$ cat src/rtl/contador_programa_branch.sv
// contador_programa_branch: program counter with branch/jump redirect, wrong-path flush and redirect counter
// Ports: clk, rst (async, active-high); and_out/jump redirect requests to target; stall holds pc;
// pc registered fetch address, pc_plus4 combinational pc+4; fetch_valid, flush, error_desalineado
// (one-cycle misaligned-target pulse), contador_saltos (saturating count of accepted redirects).
module contador_programa_branch #(
  parameter int XLEN = 32,
  parameter logic [XLEN-1:0] RESET_PC = '0,
  parameter int FLUSH_CYCLES = 2
) (
  input  logic            clk,
  input  logic            rst,
  input  logic            and_out,
  input  logic            jump,
  input  logic [XLEN-1:0] target,
  input  logic            stall,
  output logic [XLEN-1:0] pc,
  output logic [XLEN-1:0] pc_plus4,
  output logic            fetch_valid,
  output logic            flush,
  output logic            error_desalineado,
  output logic [15:0]     contador_saltos
);
  typedef enum logic {RUN, FLUSH} state_t;
  localparam logic [3:0] CNT_INIT = 4'(FLUSH_CYCLES - 1);
  state_t state, state_n;
  logic [3:0] cnt, cnt_n;
  logic [XLEN-1:0] pc_n;
  logic [15:0] saltos_n;
  logic redirect, flush_n, err_n, in_flush, last;
  assign pc_plus4 = pc + XLEN'(4);
  assign redirect = (and_out | jump) & (state == RUN) & fetch_valid;
  assign in_flush = state == FLUSH;
  assign last = in_flush && cnt == 4'd0;
  // Redirect beats stall; during FLUSH the pc keeps fetching down the new path.
  always_comb begin
    pc_n = redirect ? {target[XLEN-1:2], 2'b00} : stall ? pc : pc_plus4;
    flush_n = redirect | (in_flush & ~last);
    cnt_n = redirect ? CNT_INIT : (in_flush && !last) ? cnt - 4'd1 : cnt;
    state_n = redirect ? (FLUSH_CYCLES == 1 ? RUN : FLUSH) : last ? RUN : state;
    err_n = redirect && target[1:0] != 2'b00;
    saltos_n = (redirect && contador_saltos != 16'hFFFF) ? contador_saltos + 16'd1 : contador_saltos;
  end
  always_ff @(posedge clk or posedge rst) begin
    if (rst) begin
      state <= RUN;
      cnt <= '0;
      pc <= RESET_PC;
      fetch_valid <= 1'b0;
      flush <= 1'b0;
      error_desalineado <= 1'b0;
      contador_saltos <= '0;
    end else begin
      state <= state_n;
      cnt <= cnt_n;
      pc <= pc_n;
      fetch_valid <= 1'b1;
      flush <= flush_n;
      error_desalineado <= err_n;
      contador_saltos <= saltos_n;
    end
  end
endmodule
$ cat config.mk
export PLATFORM = asap7
export DESIGN_NAME = contador_programa_branch
export DESIGN_NICKNAME = d
export VERILOG_FILES = /design/src/rtl/contador_programa_branch.sv
export SDC_FILE = /design/constraint.sdc
export NUM_CORES = 1
export LEC_CHECK = 0
export BUFFER_PORTS_ARGS = -buffer_cell BUFx4_ASAP7_75t_R
export CAP_MARGIN = 0
export CORE_ASPECT_RATIO = 1.75
export CORE_MARGIN = 1.2
export CORE_UTILIZATION = 32
export CORNER = WC
export CTS_BUF_LIST = BUFx16f_ASAP7_75t_R
export DETAILED_ROUTE_END_ITERATION = 8
export GPL_TIMING_DRIVEN = 0
export PLACE_DENSITY = 0.64
export REMOVE_ABC_BUFFERS = 1
export SLEW_MARGIN = 10
export SYNTH_ARGS = -nofsm -noshare
export SYNTH_HDL_FRONTEND = slang
export SYNTH_SLANG_ARGS = --single-unit
$ cat constraint.sdc
# times in ps, capacitances in fF
create_clock -name clk -period 630 [get_ports clk]
set_input_delay 126 -clock clk [delete_from_list [all_inputs] [get_ports clk]]
set_output_delay 126 -clock clk [all_outputs]
set_load 3 [all_outputs]
==> summary by stage, run 1 <==
Critical path
The biggest cell delay along the critical path is 97 ps. The slowest stage cell on the critical path is OR5x2_ASAP7_75t_R. The startpoint of the worst setup timing path is pc[6]. The last element of the critical path is pc_plus4[22]. In this run the critical register-to-register path is captured at pc[29]. The critical setup path kind is reg -> out. The minimum setup slack among reg-to-reg paths is 62 ps. In this run the worst path has a maximum fanout of 8. The critical register-to-register path startpoint is pc[6].

The arrival time reported for the critical path endpoint is 521 ps. The buffers plus inverters on the worst setup path is 1. The critical path crosses 6 cells after its start point. STA classifies the critical path startpoint as a register. The signal on the critical path passes through OR5x2 > OR4x2 > OR5x1 > OAI21x1 > OA21x2 > BUFx6f. The top cell family by delay on the critical path is simple AND/OR/NAND/NOR gates. The worst setup path is captured at an output pin. Data on the critical path is required at its endpoint by 504 ps. The length in cells of the worst reg-to-reg path is 6.

Layout
The most common cell after layout, fill and taps aside is BUFx4_ASAP7_75t_R. In the final design database the tool counted 595 nets. The post-route cell area is 72.68 µm². The library cells used most frequently in the layout, excluding fill and tap cells, are 100 x BUFx4_ASAP7_75t_R, 56 x INVx1_ASAP7_75t_R, 55 x TIEHIx1_ASAP7_75t_R. The number of antenna diodes is 0. In the final layout, the multi-input gates occupy 26.03 µm². In the final layout, flip-flops and latches occupy 20.47 µm². For this run, the share of the core covered by cells in the final layout is 46.70%. The share of post-route cells with drive strength above 1 is 47.94%. The area growth from synthesis to layout is 42.47%.

The final non-filler cell total is 681. The layout has 824 filler cells.

Timing
On the final layout, the worst hold slack is 91.41 ps. Between clock sinks in the finished design, the worst skew comes to 3.413 ps. Setup repair after global routing could not meet its margin everywhere.

The shortest period the worst path allows is 647.3 ps. Once routing completed, OpenROAD measured the worst setup slack at -17.25 ps. The upper clock frequency limit is 1.545 GHz. The relative slew slack is 35.35%.

Setup violations remaining at the end of the flow were counted as 8. The max-slew violation total from the final report was 0. The hold violation total from the final report is 0. For the pin with the worst max-slew slack, the measured transition is 206.9 ps.

The final critical-path share of the clock period is 102.7%. The total negative slack is -64.63 ps.

Route
The post-detailed-route wirelength per cell is 1.897 µm. After the first detailed-routing iteration, the DRC count stood at 60. The wire length on M2 is 433 µm. Summed over all layers, the routed wires come to 1.292 mm.

For this block, the via count after detailed routing is 4059. Dividing the detail-routed via count by the number of cells gives 5.960. The number of iterations in the first detailed-routing pass is 3. The M4 wire length is 114 µm.

After detailed routing, the number of remaining DRC violations is 0. Once detail routing completed, the nets flagged for antenna violations numbered 0. The total length of routed M3 wires is 680 µm.

Pwr
VDD sags by at most 2.506 mV. After layout, the design draws a total of 0.5990 mW. The power density of the placed cells is 8242 nW/µm².

The analysis attributes to cell leakage a power of 798.1 nW.

Clock network
Clock-pin slew was measured on the worst setup and hold paths at 18 ps. The number of buffers inserted for hold repair after clock tree synthesis is 0. The clock drives 54 sinks. The clock latency reported for the late side of the worst-skew pair is 57 ps. The cell at the root of the clock tree is BUFx16f_ASAP7_75t_R. The H-tree depth is 2. The CTS tree is built. Counting along the longest clock path gives a buffer depth of 2. Buffers inserted during clock tree synthesis total 5.

Outcome
The checks that failed: setup timing. The flow ran to the end, but the final reports show violations.

Placed design
After detailed placement, the total cell area comes to 67.83 µm². The HPWL after detailed placement is 989.2 µm. The setup slack at placement is -98.60 ps. The number of placed cells counting well taps is 642. The number of buffer cells added on primary ports is 115.

The routability congestion estimate from global placement is 0.5180.

Yosys
For this run, the number of Yosys warnings is 1. The mean post-synth cell area is 0.1386 µm². The cell count after synthesis came out at 368.

The proportion of synthesized chip area in sequential cells is 40.13%. Synthesis instantiated 29 different standard cells from the library. The mapped netlist covers 51.02 µm². After synthesis the netlist holds a flip-flop and latch count of 54.

Global routing
Entering global routing, the biggest net connects 37 pins. The combined global-route utilization of all metal layers is 6.846%. Global routing finished with a remaining overflow of 0. The number of global-route vias before repair was 3984. The first global-routing pass estimated 2.003 mm of wire.

Die
The initial utilization of the core area, before any placement, comes to 32.78%. The region available for standard cell placement spans 155.6 µm². In this run the horizontal extent of the chip is 11.94 µm. 120 I/O pins were placed.

The die covers 228.2 µm². From bottom edge to top edge, the die measures 19.10 µm. Row generation in the floorplan step produced 61 rows.

Hold path
The worst hold path begins at contador_saltos[15]. In this run the worst hold path is classified as reg -> reg.

Run
Max-cap violations in this run came to 0.
==> cells in the mapped netlist <==
master	instances	area share, %
AO21x1_ASAP7_75t_R	24	4.1
BUFx6f_ASAP7_75t_R	3	0.86
NOR3x1_ASAP7_75t_R	1	0.31
OR2x4_ASAP7_75t_R	1	0.23
OAI21x1_ASAP7_75t_R	24	5.5
INVx1_ASAP7_75t_R	55	4.7
OR3x1_ASAP7_75t_R	23	3.9
OA21x2_ASAP7_75t_R	7	1.4
AND3x1_ASAP7_75t_R	11	1.9
BUFx3_ASAP7_75t_R	2	0.34
AO31x2_ASAP7_75t_R	3	1.4
OR4x1_ASAP7_75t_R	14	2.8
OR5x1_ASAP7_75t_R	8	1.8
TIELOx1_ASAP7_75t_R	1	0.086
XOR2x2_ASAP7_75t_R	2	0.63
OR2x2_ASAP7_75t_R	12	2.1
OA211x2_ASAP7_75t_R	8	1.8
DFFASRHQNx1_ASAP7_75t_R	54	40
TIEHIx1_ASAP7_75t_R	1	0.086
BUFx2_ASAP7_75t_R	21	3.0
AO221x1_ASAP7_75t_R	6	1.7
AND2x2_ASAP7_75t_R	29	5.0
OR5x2_ASAP7_75t_R	3	0.77
XNOR2x2_ASAP7_75t_R	39	12
NOR2x1_ASAP7_75t_R	5	0.86
NAND2x1_ASAP7_75t_R	3	0.51
AND4x1_ASAP7_75t_R	1	0.20
AOI21x1_ASAP7_75t_R	4	0.91
OR4x2_ASAP7_75t_R	3	0.69
==> metal layers <==
layer  up-vias  part of all wire, %  GRT usage (%)
M7           -                    0              0
M6           0                    0              0
M5           0                  4.9          2.463
M4          56                  8.8          2.603
M3         217                   53          15.11
M2        2241                   34          12.99
M1        1545                    -              -
==> layout make-up <==
type,count,area share [%]
tap,122,4.895
tie,59,3.551
clock buffer,5,2.207
sequential,54,28.16
clock inverter,3,0.2207
multi-input combinational,231,35.81
inverter,55,3.350
timing repair buffer,152,21.81
==> kinds of logic after synthesis <==
| group | Yosys count | synth area share [%] |
|---|---|---|
| compound gates | 76 | 16.83 |
| xor+xnor | 41 | 12.89 |
| buf+inv | 81 | 8.917 |
| flops | 54 | 40.13 |
| other cells | 2 | 0.1715 |
| simple gates | 114 | 21.06 |
==> sequential cells by signal (all words and copies together), names as in the netlist <==
register and count:
pc 30, contador_saltos 16, cnt 4, error_desalineado 1
fetch_valid 1, flush 1, in_flush 1
==> worst min path at each step <==
stage | cells past startpoint | endpoint | slack, ps
CTS | 2 | contador_saltos[6] | 93
global route | 2 | contador_saltos[8] | 93
floorplan | 1 | contador_saltos[15] | 86
detailed placement | 1 | contador_saltos[15] | 92
finish | 1 | contador_saltos[15] | 91
global placement | 1 | contador_saltos[15] | 91
==> report_power, final <==
| group | internal (mW) | switching [mW] | total (mW) | leakage [nW] |
|---|---|---|---|---|
| Combinational | 0.200 | 0.162 | 0.363 | 629 |
| Sequential | 0.126 | 0.0372 | 0.164 | 132 |
| Clock | 0.0438 | 0.0289 | 0.0728 | 37.1 |
==> timing repair <==
item	in CTS	in global routing
pin swaps	17	11
setup buffers	28	4
resized for setup	33	4
endpoints found under the setup margin	21	19
No activity file was read; power rests on OpenSTA's default activity.
==> inputs of run 2 (changes only) <==
CTS_BUF_LIST = unset   (was BUFx16f_ASAP7_75t_R)
==> run 2 against run 1 <==
Net effect: the run still ends with setup timing unresolved; total power decreased by 4.6%; routed wire length about the same; maximum frequency fell by 5.4%; worst setup slack worse by 37 ps; critical path type unchanged; critical endpoint unchanged; largest cell class unchanged.
==> summary by stage, run 2 (synthesis results as in run 1) <==
Layout
The number of antenna diodes was 0 (unchanged). The area growth from synthesis to final layout came to 43.47% (was 42.47%). The storage element area is 20.47 µm² (unchanged). The area used by multi-input combinational logic came to 26.08 µm² (was 26.03 µm²). The most common cell after layout, fill and taps aside was BUFx4_ASAP7_75t_R (unchanged).

The final core area utilization came to 47.03% (was 46.70%). Largest registers: pc (30), contador_saltos (16), cnt (4) (unchanged). The share of post-route cells with drive strength above 1 is 49.30% (was 47.94%).

The number of fill cells came to 833 (was 824). The final layout net count was 606 (was 595). The final non-filler cell total is 692 (was 681). Top library cells by usage in the layout, fill and taps aside: 99 x BUFx4_ASAP7_75t_R, 55 x TIEHIx1_ASAP7_75t_R, 54 x INVx1_ASAP7_75t_R, 54 x DFFASRHQNx1_ASAP7_75t_R, 39 x XNOR2x2_ASAP7_75t_R (was 100 x BUFx4_ASAP7_75t_R, 56 x INVx1_ASAP7_75t_R, 55 x TIEHIx1_ASAP7_75t_R).

The register with the most flip-flops was pc (unchanged). The post-route cell area was 73.19 µm² (was 72.68 µm²). The number of flip-flops in the largest register is 30 (unchanged).

Clock network
The clock latency reported for the late side of the worst-skew pair is 87 ps (was 57 ps). The CTS tree is built (unchanged). The CTS buffer count was 5 (unchanged).

The clock-pin slew on the worst setup and hold paths is 47 ps (was 18 ps). The largest buffer count on any clock path was 2 (unchanged). The number of buffers inserted for hold repair after clock tree synthesis was 0 (unchanged). The cell at the root of the clock tree was BUFx4_ASAP7_75t_R (was BUFx16f_ASAP7_75t_R). The H-tree depth is 2 (unchanged). The clock sink count is 54 (unchanged).

Timing
The shortest period the worst path allows is 684.5 ps (was 647.3 ps). The final worst slack was -54.50 ps (was -17.25 ps). The worst-margin pin slew is 202.8 ps (was 206.9 ps). The final-layout worst hold slack is 57.22 ps (was 91.41 ps). The upper clock frequency limit came to 1.461 GHz (was 1.545 GHz). The post-route clock skew was 7.580 ps (was 3.413 ps). The final setup violation count is 23 (was 8).

Setup repair after global routing missed its margin: true (unchanged). The final critical-path share of the clock period came to 108.7% (was 102.7%). The total negative slack came to -824.9 ps (was -64.63 ps).

The hold violation total from the final report is 0 (unchanged). The relative slew slack is 36.63% (was 35.35%). The max-slew violation total from the final report came to 0 (unchanged).

Placed design
The number of buffer cells added on primary ports was 115 (unchanged). The setup slack at placement is -98.60 ps (unchanged). The routability congestion estimate from global placement is 0.5180 (unchanged).

The placement-stage cell area is 67.83 µm² (unchanged). The number of placed cells counting well taps is 642 (unchanged). The HPWL after detailed placement is 989.2 µm (unchanged).

Pwr
The power density of the placed cells is 7810 nW/µm² (was 8242 nW/µm²). The maximum vdd ir drop is 2.541 mV (was 2.506 mV). The static leakage power is 816.0 nW (was 798.1 nW). The total power after layout is 0.5716 mW (was 0.5990 mW).

Route
The number of iterations in the first detailed-routing pass is 4 (was 3). The remaining antenna violation count after routing is 0 (unchanged). The detail-routed via count per cell is 5.970 (was 5.960). The post-detailed-route wirelength per cell is 1.868 µm (was 1.897 µm).

The residual DRC count is 0 (unchanged). The initial DRC count is 62 (was 60). The via count of the routed design is 4131 (was 4059). The total routed wirelength is 1.293 mm (was 1.292 mm).

Critical path
The startpoint of the worst setup timing path is pc[6] (unchanged). The critical setup path kind is reg -> out (unchanged). The slowest stage cell on the critical path is DFFASRHQNx1_ASAP7_75t_R (was OR5x2_ASAP7_75t_R). The kind of end point of the critical path is an output pin (unchanged). The kind of start point of the critical path is a register (unchanged).

The arrival time reported for the critical path endpoint is 559 ps (was 521 ps). The biggest cell delay along the critical path is 103 ps (was 97 ps). The largest fanout on the critical path is 7 (was 8). The required time of the critical path came to 504 ps (about the same).

The critical register-to-register path startpoint is pc[6] (unchanged). Cells along the critical path: OR5x2 > OR4x2 > OR5x1 > OAI21x1 > OA21x2 > BUFx6f (unchanged).

Outcome
Run status: finished, violations left (unchanged). Failing checks: setup timing (unchanged).

Global routing
The number of global-route vias before repair came to 3985 (was 3984). The wire length of the first global-routing pass is 2.007 mm (was 2.003 mm). The overall overflow remaining after global route is 0 (unchanged). The combined global-route utilization of all metal layers is 6.843% (was 6.846%).

The largest net degree at the start of global routing came to 37 (unchanged).

Die
The I/O pin count came to 120 (unchanged). The area of the die is 228.2 µm² (unchanged). The number of rows created at floorplan is 61 (unchanged). The die height is 19.10 µm (unchanged). The area of the core region is 155.6 µm² (unchanged).

The horizontal die dimension was 11.94 µm (unchanged). The starting density of the core is 32.78% (unchanged).

Hold path
The kind of path behind the tightest hold check is in -> async (was reg -> reg).

Run
The number of maximum-capacitance violations came to 0 (unchanged).
run 2: changes by cell type in the layout (fill, tap and decap cells not counted), sizes merged:
cell and delta:
BUF +13, INV -2
run 2: per-layer routing:
layer / routed length (µm) / vias up / part of all wire, % / GRT usage (%)
M7: 0 / - / 0 / 0
M6: 0 / 0 / 0 / 0
M5: 62 / 0 / 4.8 / 2.410
M4: 116 / 57 / 9.0 / 2.603
M3: 682 / 203 / 53 / 15.10
M2: 431 / 2304 / 33 / 13.04
M1: - / 1567 / - / -
run 2: timing repair:
| item | CTS | global route |
|---|---|---|
| pin swaps | 20 | 19 |
| setup buffers | 30 | 13 |
| cloned | 0 | 0 |
| endpoints found under the setup margin | 27 | 24 |
| gates resized for setup | 32 | 36 |
run 2: path summary, 6_finish.rpt:
| kind | endpoint | cells past startpoint | slack [ps] |
|---|---|---|---|
| worst min-delay path | contador_saltos[6] | 2 | 57 |
| worst min register to register | contador_saltos[15] | 1 | 90 |
| max in group asynchronous | pc[24] | 4 | 454 |
| worst max-delay path | pc_plus4[22] | 6 | -54 |
| min in group clk | pc[3] | 2 | 74 |
| worst max register to register | pc[29] | 6 | 58 |
run 2: power breakdown:
group | leakage [nW] | switching, mW | internal [mW]
clock network | 11.2 | 0.0245 | 0.0142
registers | 132 | 0.0371 | 0.125
logic | 673 | 0.164 | 0.206
run 2: worst max-delay path, delay by kind of cell, from the launching register on:
kind | cells | cell delay (ps)
AOI/OAI and AO/OA | 2 | 66
and+or+nand+nor | 3 | 275
DFF | 1 | 103
buffers and inverters | 1 | 26
run 2: cell type report:
class	count	area share, %
clock buffers	7	0.8964
clock inverters	1	0.09960
well taps	122	4.861
multi-input cells	231	35.64
repair buffers	163	23.69
tie cells	59	3.526
inverters	55	3.327
flip-flops and latches	54	27.97
==> inputs of run 3 (changes only) <==
BUFFER_PORTS_ARGS = unset   (was -buffer_cell BUFx4_ASAP7_75t_R)
DONT_BUFFER_PORTS = 1   (was unset)
PLACE_DENSITY = 0.57   (was 0.64)
==> run 3 against run 2 <==
Net effect: the flow still finishes with violations (setup timing); register-to-register slack lost 34 ps; clock-buffer cell count unchanged; via count decreased by 15%; routed wire length fell by 4.3%; die area did not move; worst hold slack lost 38 ps; global-route usage down 0.41 points; first-iteration DRC count up 9.7%; sequential power increased by 7%; critical path depth down 1.
==> summary by stage, run 3 (synthesis results as in run 1) <==
Timing
The upper clock frequency limit is 1.357 GHz (was 1.461 GHz). The post-route clock skew is 6.278 ps (was 7.580 ps). The final critical-path share of the clock period is 117.0% (was 108.7%). Setup repair after global routing missed its margin: true (unchanged). The final worst slack is -107.1 ps (was -54.50 ps). The final setup violation count is 24 (was 23). The shortest period the worst path allows was 737.1 ps (was 684.5 ps). The hold violation total from the final report is 0 (unchanged). The max-slew violation total from the final report is 0 (unchanged). The relative slew slack is 31.91% (was 36.63%). The final-layout worst hold slack is 18.95 ps (was 57.22 ps).

The worst-margin pin slew is 217.9 ps (was 202.8 ps).

Layout
The final core area utilization is 37.87% (was 47.03%). Largest registers: pc (30), contador_saltos (16), cnt (4) (unchanged). The final layout net count came to 463 (was 606).

Top library cells by usage in the layout, fill and taps aside: 55 x TIEHIx1_ASAP7_75t_R, 54 x INVx1_ASAP7_75t_R, 54 x DFFASRHQNx1_ASAP7_75t_R (was 99 x BUFx4_ASAP7_75t_R, 55 x TIEHIx1_ASAP7_75t_R, 54 x INVx1_ASAP7_75t_R, 54 x DFFASRHQNx1_ASAP7_75t_R, 39 x XNOR2x2_ASAP7_75t_R). The number of flip-flops in the largest register was 30 (unchanged). The register with the most flip-flops is pc (unchanged). The number of antenna diodes is 0 (unchanged). The most common cell after layout, fill and taps aside is TIEHIx1_ASAP7_75t_R (was BUFx4_ASAP7_75t_R). The area growth from synthesis to final layout came to 15.55% (was 43.47%). The post-route cell area was 58.95 µm² (was 73.19 µm²). The share of post-route cells with drive strength above 1 is 32.32% (was 49.30%). The number of fill cells is 792 (was 833).

Route
The remaining antenna violation count after routing was 0 (unchanged). The number of iterations in the first detailed-routing pass came to 4 (unchanged). The initial DRC count came to 68 (was 62). The via count of the routed design was 3508 (was 4131). The total routed wirelength is 1.238 mm (was 1.293 mm). The detail-routed via count per cell is 6.390 (was 5.970). The post-detailed-route wirelength per cell is 2.255 µm (was 1.868 µm). The residual DRC count is 0 (unchanged).

Die
The I/O pin count came to 120 (unchanged). The die height was 19.10 µm (unchanged). The starting density of the core is 32.78% (unchanged). The area of the die came to 228.2 µm² (unchanged). The area of the core region came to 155.6 µm² (unchanged). The horizontal die dimension was 11.94 µm (unchanged). The number of rows created at floorplan is 61 (unchanged).

Clock network
The number of buffers inserted for hold repair after clock tree synthesis was 0 (unchanged). The largest buffer count on any clock path is 2 (unchanged). The clock-pin slew on the worst setup and hold paths is 47 ps (about the same). The CTS buffer count came to 5 (unchanged). The CTS tree was built (unchanged). The clock latency reported for the late side of the worst-skew pair is 86 ps (was 87 ps). The clock sink count is 54 (unchanged). The H-tree depth is 2 (unchanged).

The cell at the root of the clock tree is BUFx4_ASAP7_75t_R (unchanged).

Placed design
The HPWL after detailed placement is 938.1 µm (was 989.2 µm). The placement-stage cell area is 55.97 µm² (was 67.83 µm²). The routability congestion estimate from global placement is 0.5308 (was 0.5180). The number of buffer cells added on primary ports was 0 (was 115).

Critical path
The critical setup path kind is reg -> out (unchanged). The kind of start point of the critical path is a register (unchanged). The required time of the critical path was 504 ps (about the same). The top cell family by delay on the critical path was simple AND/OR/NAND/NOR gates (unchanged). The slowest stage cell on the critical path is DFFASRHQNx1_ASAP7_75t_R (unchanged). The kind of end point of the critical path is an output pin (unchanged). The biggest cell delay along the critical path was 155 ps (was 103 ps). The largest fanout on the critical path is 8 (was 7). The buffers plus inverters on the worst setup path is 0 (was 1). Cells along the critical path: OR5x2 > OR4x2 > OR5x1 > OAI21x1 > OA21x2 (was OR5x2 > OR4x2 > OR5x1 > OAI21x1 > OA21x2 > BUFx6f).

The arrival time reported for the critical path endpoint is 611 ps (was 559 ps).

Pwr
The static leakage power is 548.8 nW (was 816.0 nW). The combinational power share is 51.7% (was 64.8%). The switching power is 0.2044 mW (was 0.2257 mW). The clock network fraction of design power is 10.4% (was 6.8%).

The total internal power was 0.2525 mW (was 0.3452 mW). The total power after layout is 0.4575 mW (was 0.5716 mW). The maximum vdd ir drop is 2.405 mV (was 2.541 mV). The switching share of total power came to 44.67% (was 39.48%). The sequential cell fraction of total power is 38.0% (was 28.4%). The power density of the placed cells was 7761 nW/µm² (was 7810 nW/µm²).

Global routing
The combined global-route utilization of all metal layers is 6.433% (was 6.843%). The overall overflow remaining after global route was 0 (unchanged). The largest net degree at the start of global routing came to 37 (unchanged). The wire length of the first global-routing pass is 1.847 mm (was 2.007 mm).

The number of global-route vias before repair was 3388 (was 3985).

Hold path
The kind of path behind the tightest hold check is in -> async (unchanged).

Outcome
Failing checks: setup timing (unchanged). Run status: finished, violations left (unchanged).

Run
The number of maximum-capacitance violations is 0 (unchanged).
-- run 3: cell count changes in the layout (fill, tap and decap cells not counted), sizes merged --
cell,delta
BUF,-143
-- run 3: path summary, 6_finish.rpt --
kind                                          start                   to  depth (start not counted)  slack [ps]
max in group asynchronous                       rst                pc[3]                          2         511
worst min register to register  contador_saltos[15]  contador_saltos[15]                          1          91
worst max-delay path                          pc[2]         pc_plus4[22]                          5        -107
worst min-delay path                            rst   contador_saltos[9]                          1          19
min in group clk                          target[2]                pc[2]                          1          36
worst max register to register                pc[2]               pc[20]                          7          24
-- run 3: final cells by class --
| class | count | area (µm²) | share of cell area [%] |
|---|---|---|---|
| clock buffers | 7 | 0.8894 | 1.509 |
| well taps | 122 | 3.558 | 6.035 |
| flip-flops and latches | 54 | 20.47 | 34.73 |
| repair buffers | 20 | 2.493 | 4.230 |
| inverters | 55 | 2.435 | 4.131 |
| multi-input cells | 231 | 26.43 | 44.84 |
| tie cells | 59 | 2.581 | 4.378 |
| clock inverters | 1 | 0.08748 | 0.1484 |
-- run 3: power by group through the flow --
stage                     logic [mW]  clock network [mW]  registers (mW)
final                          0.236              0.0474           0.174
after global routing           0.248              0.0512           0.178
after CTS                      0.239              0.0488           0.174
after detailed placement       0.233                   0           0.177
after global placement         0.228                   0           0.176
after floorplan                0.210                   0           0.168
-- run 3: what timing repair did --
action                     4_1_cts  5_1_grt
gates resized for setup         25        3
setup buffers                   13        2
setup endpoints to repair       29       25
cloned                           0        0
pin swaps                       18        8
-- run 3: routing by layer --
metal,track usage (%),routed length (µm),vias to the layer above
M7,0,0,-
M6,0,0,0
M5,2.252,65,0
M4,3.069,143,58
M3,13.52,612,231
M2,12.55,417,1939
M1,-,-,1280
-- run 3: per-stage QoR --
stage / cells / TNS [ps] / worst slack, ps
global placement: 521 / -907.9 / -95.72
global route: 549 / -2081 / -128.4
floorplan: 399 / -164.9 / -41.02
detailed placement: 527 / -948.7 / -99.14
finish: 549 / -1600 / -107.1
CTS: 548 / -1939 / -115.4
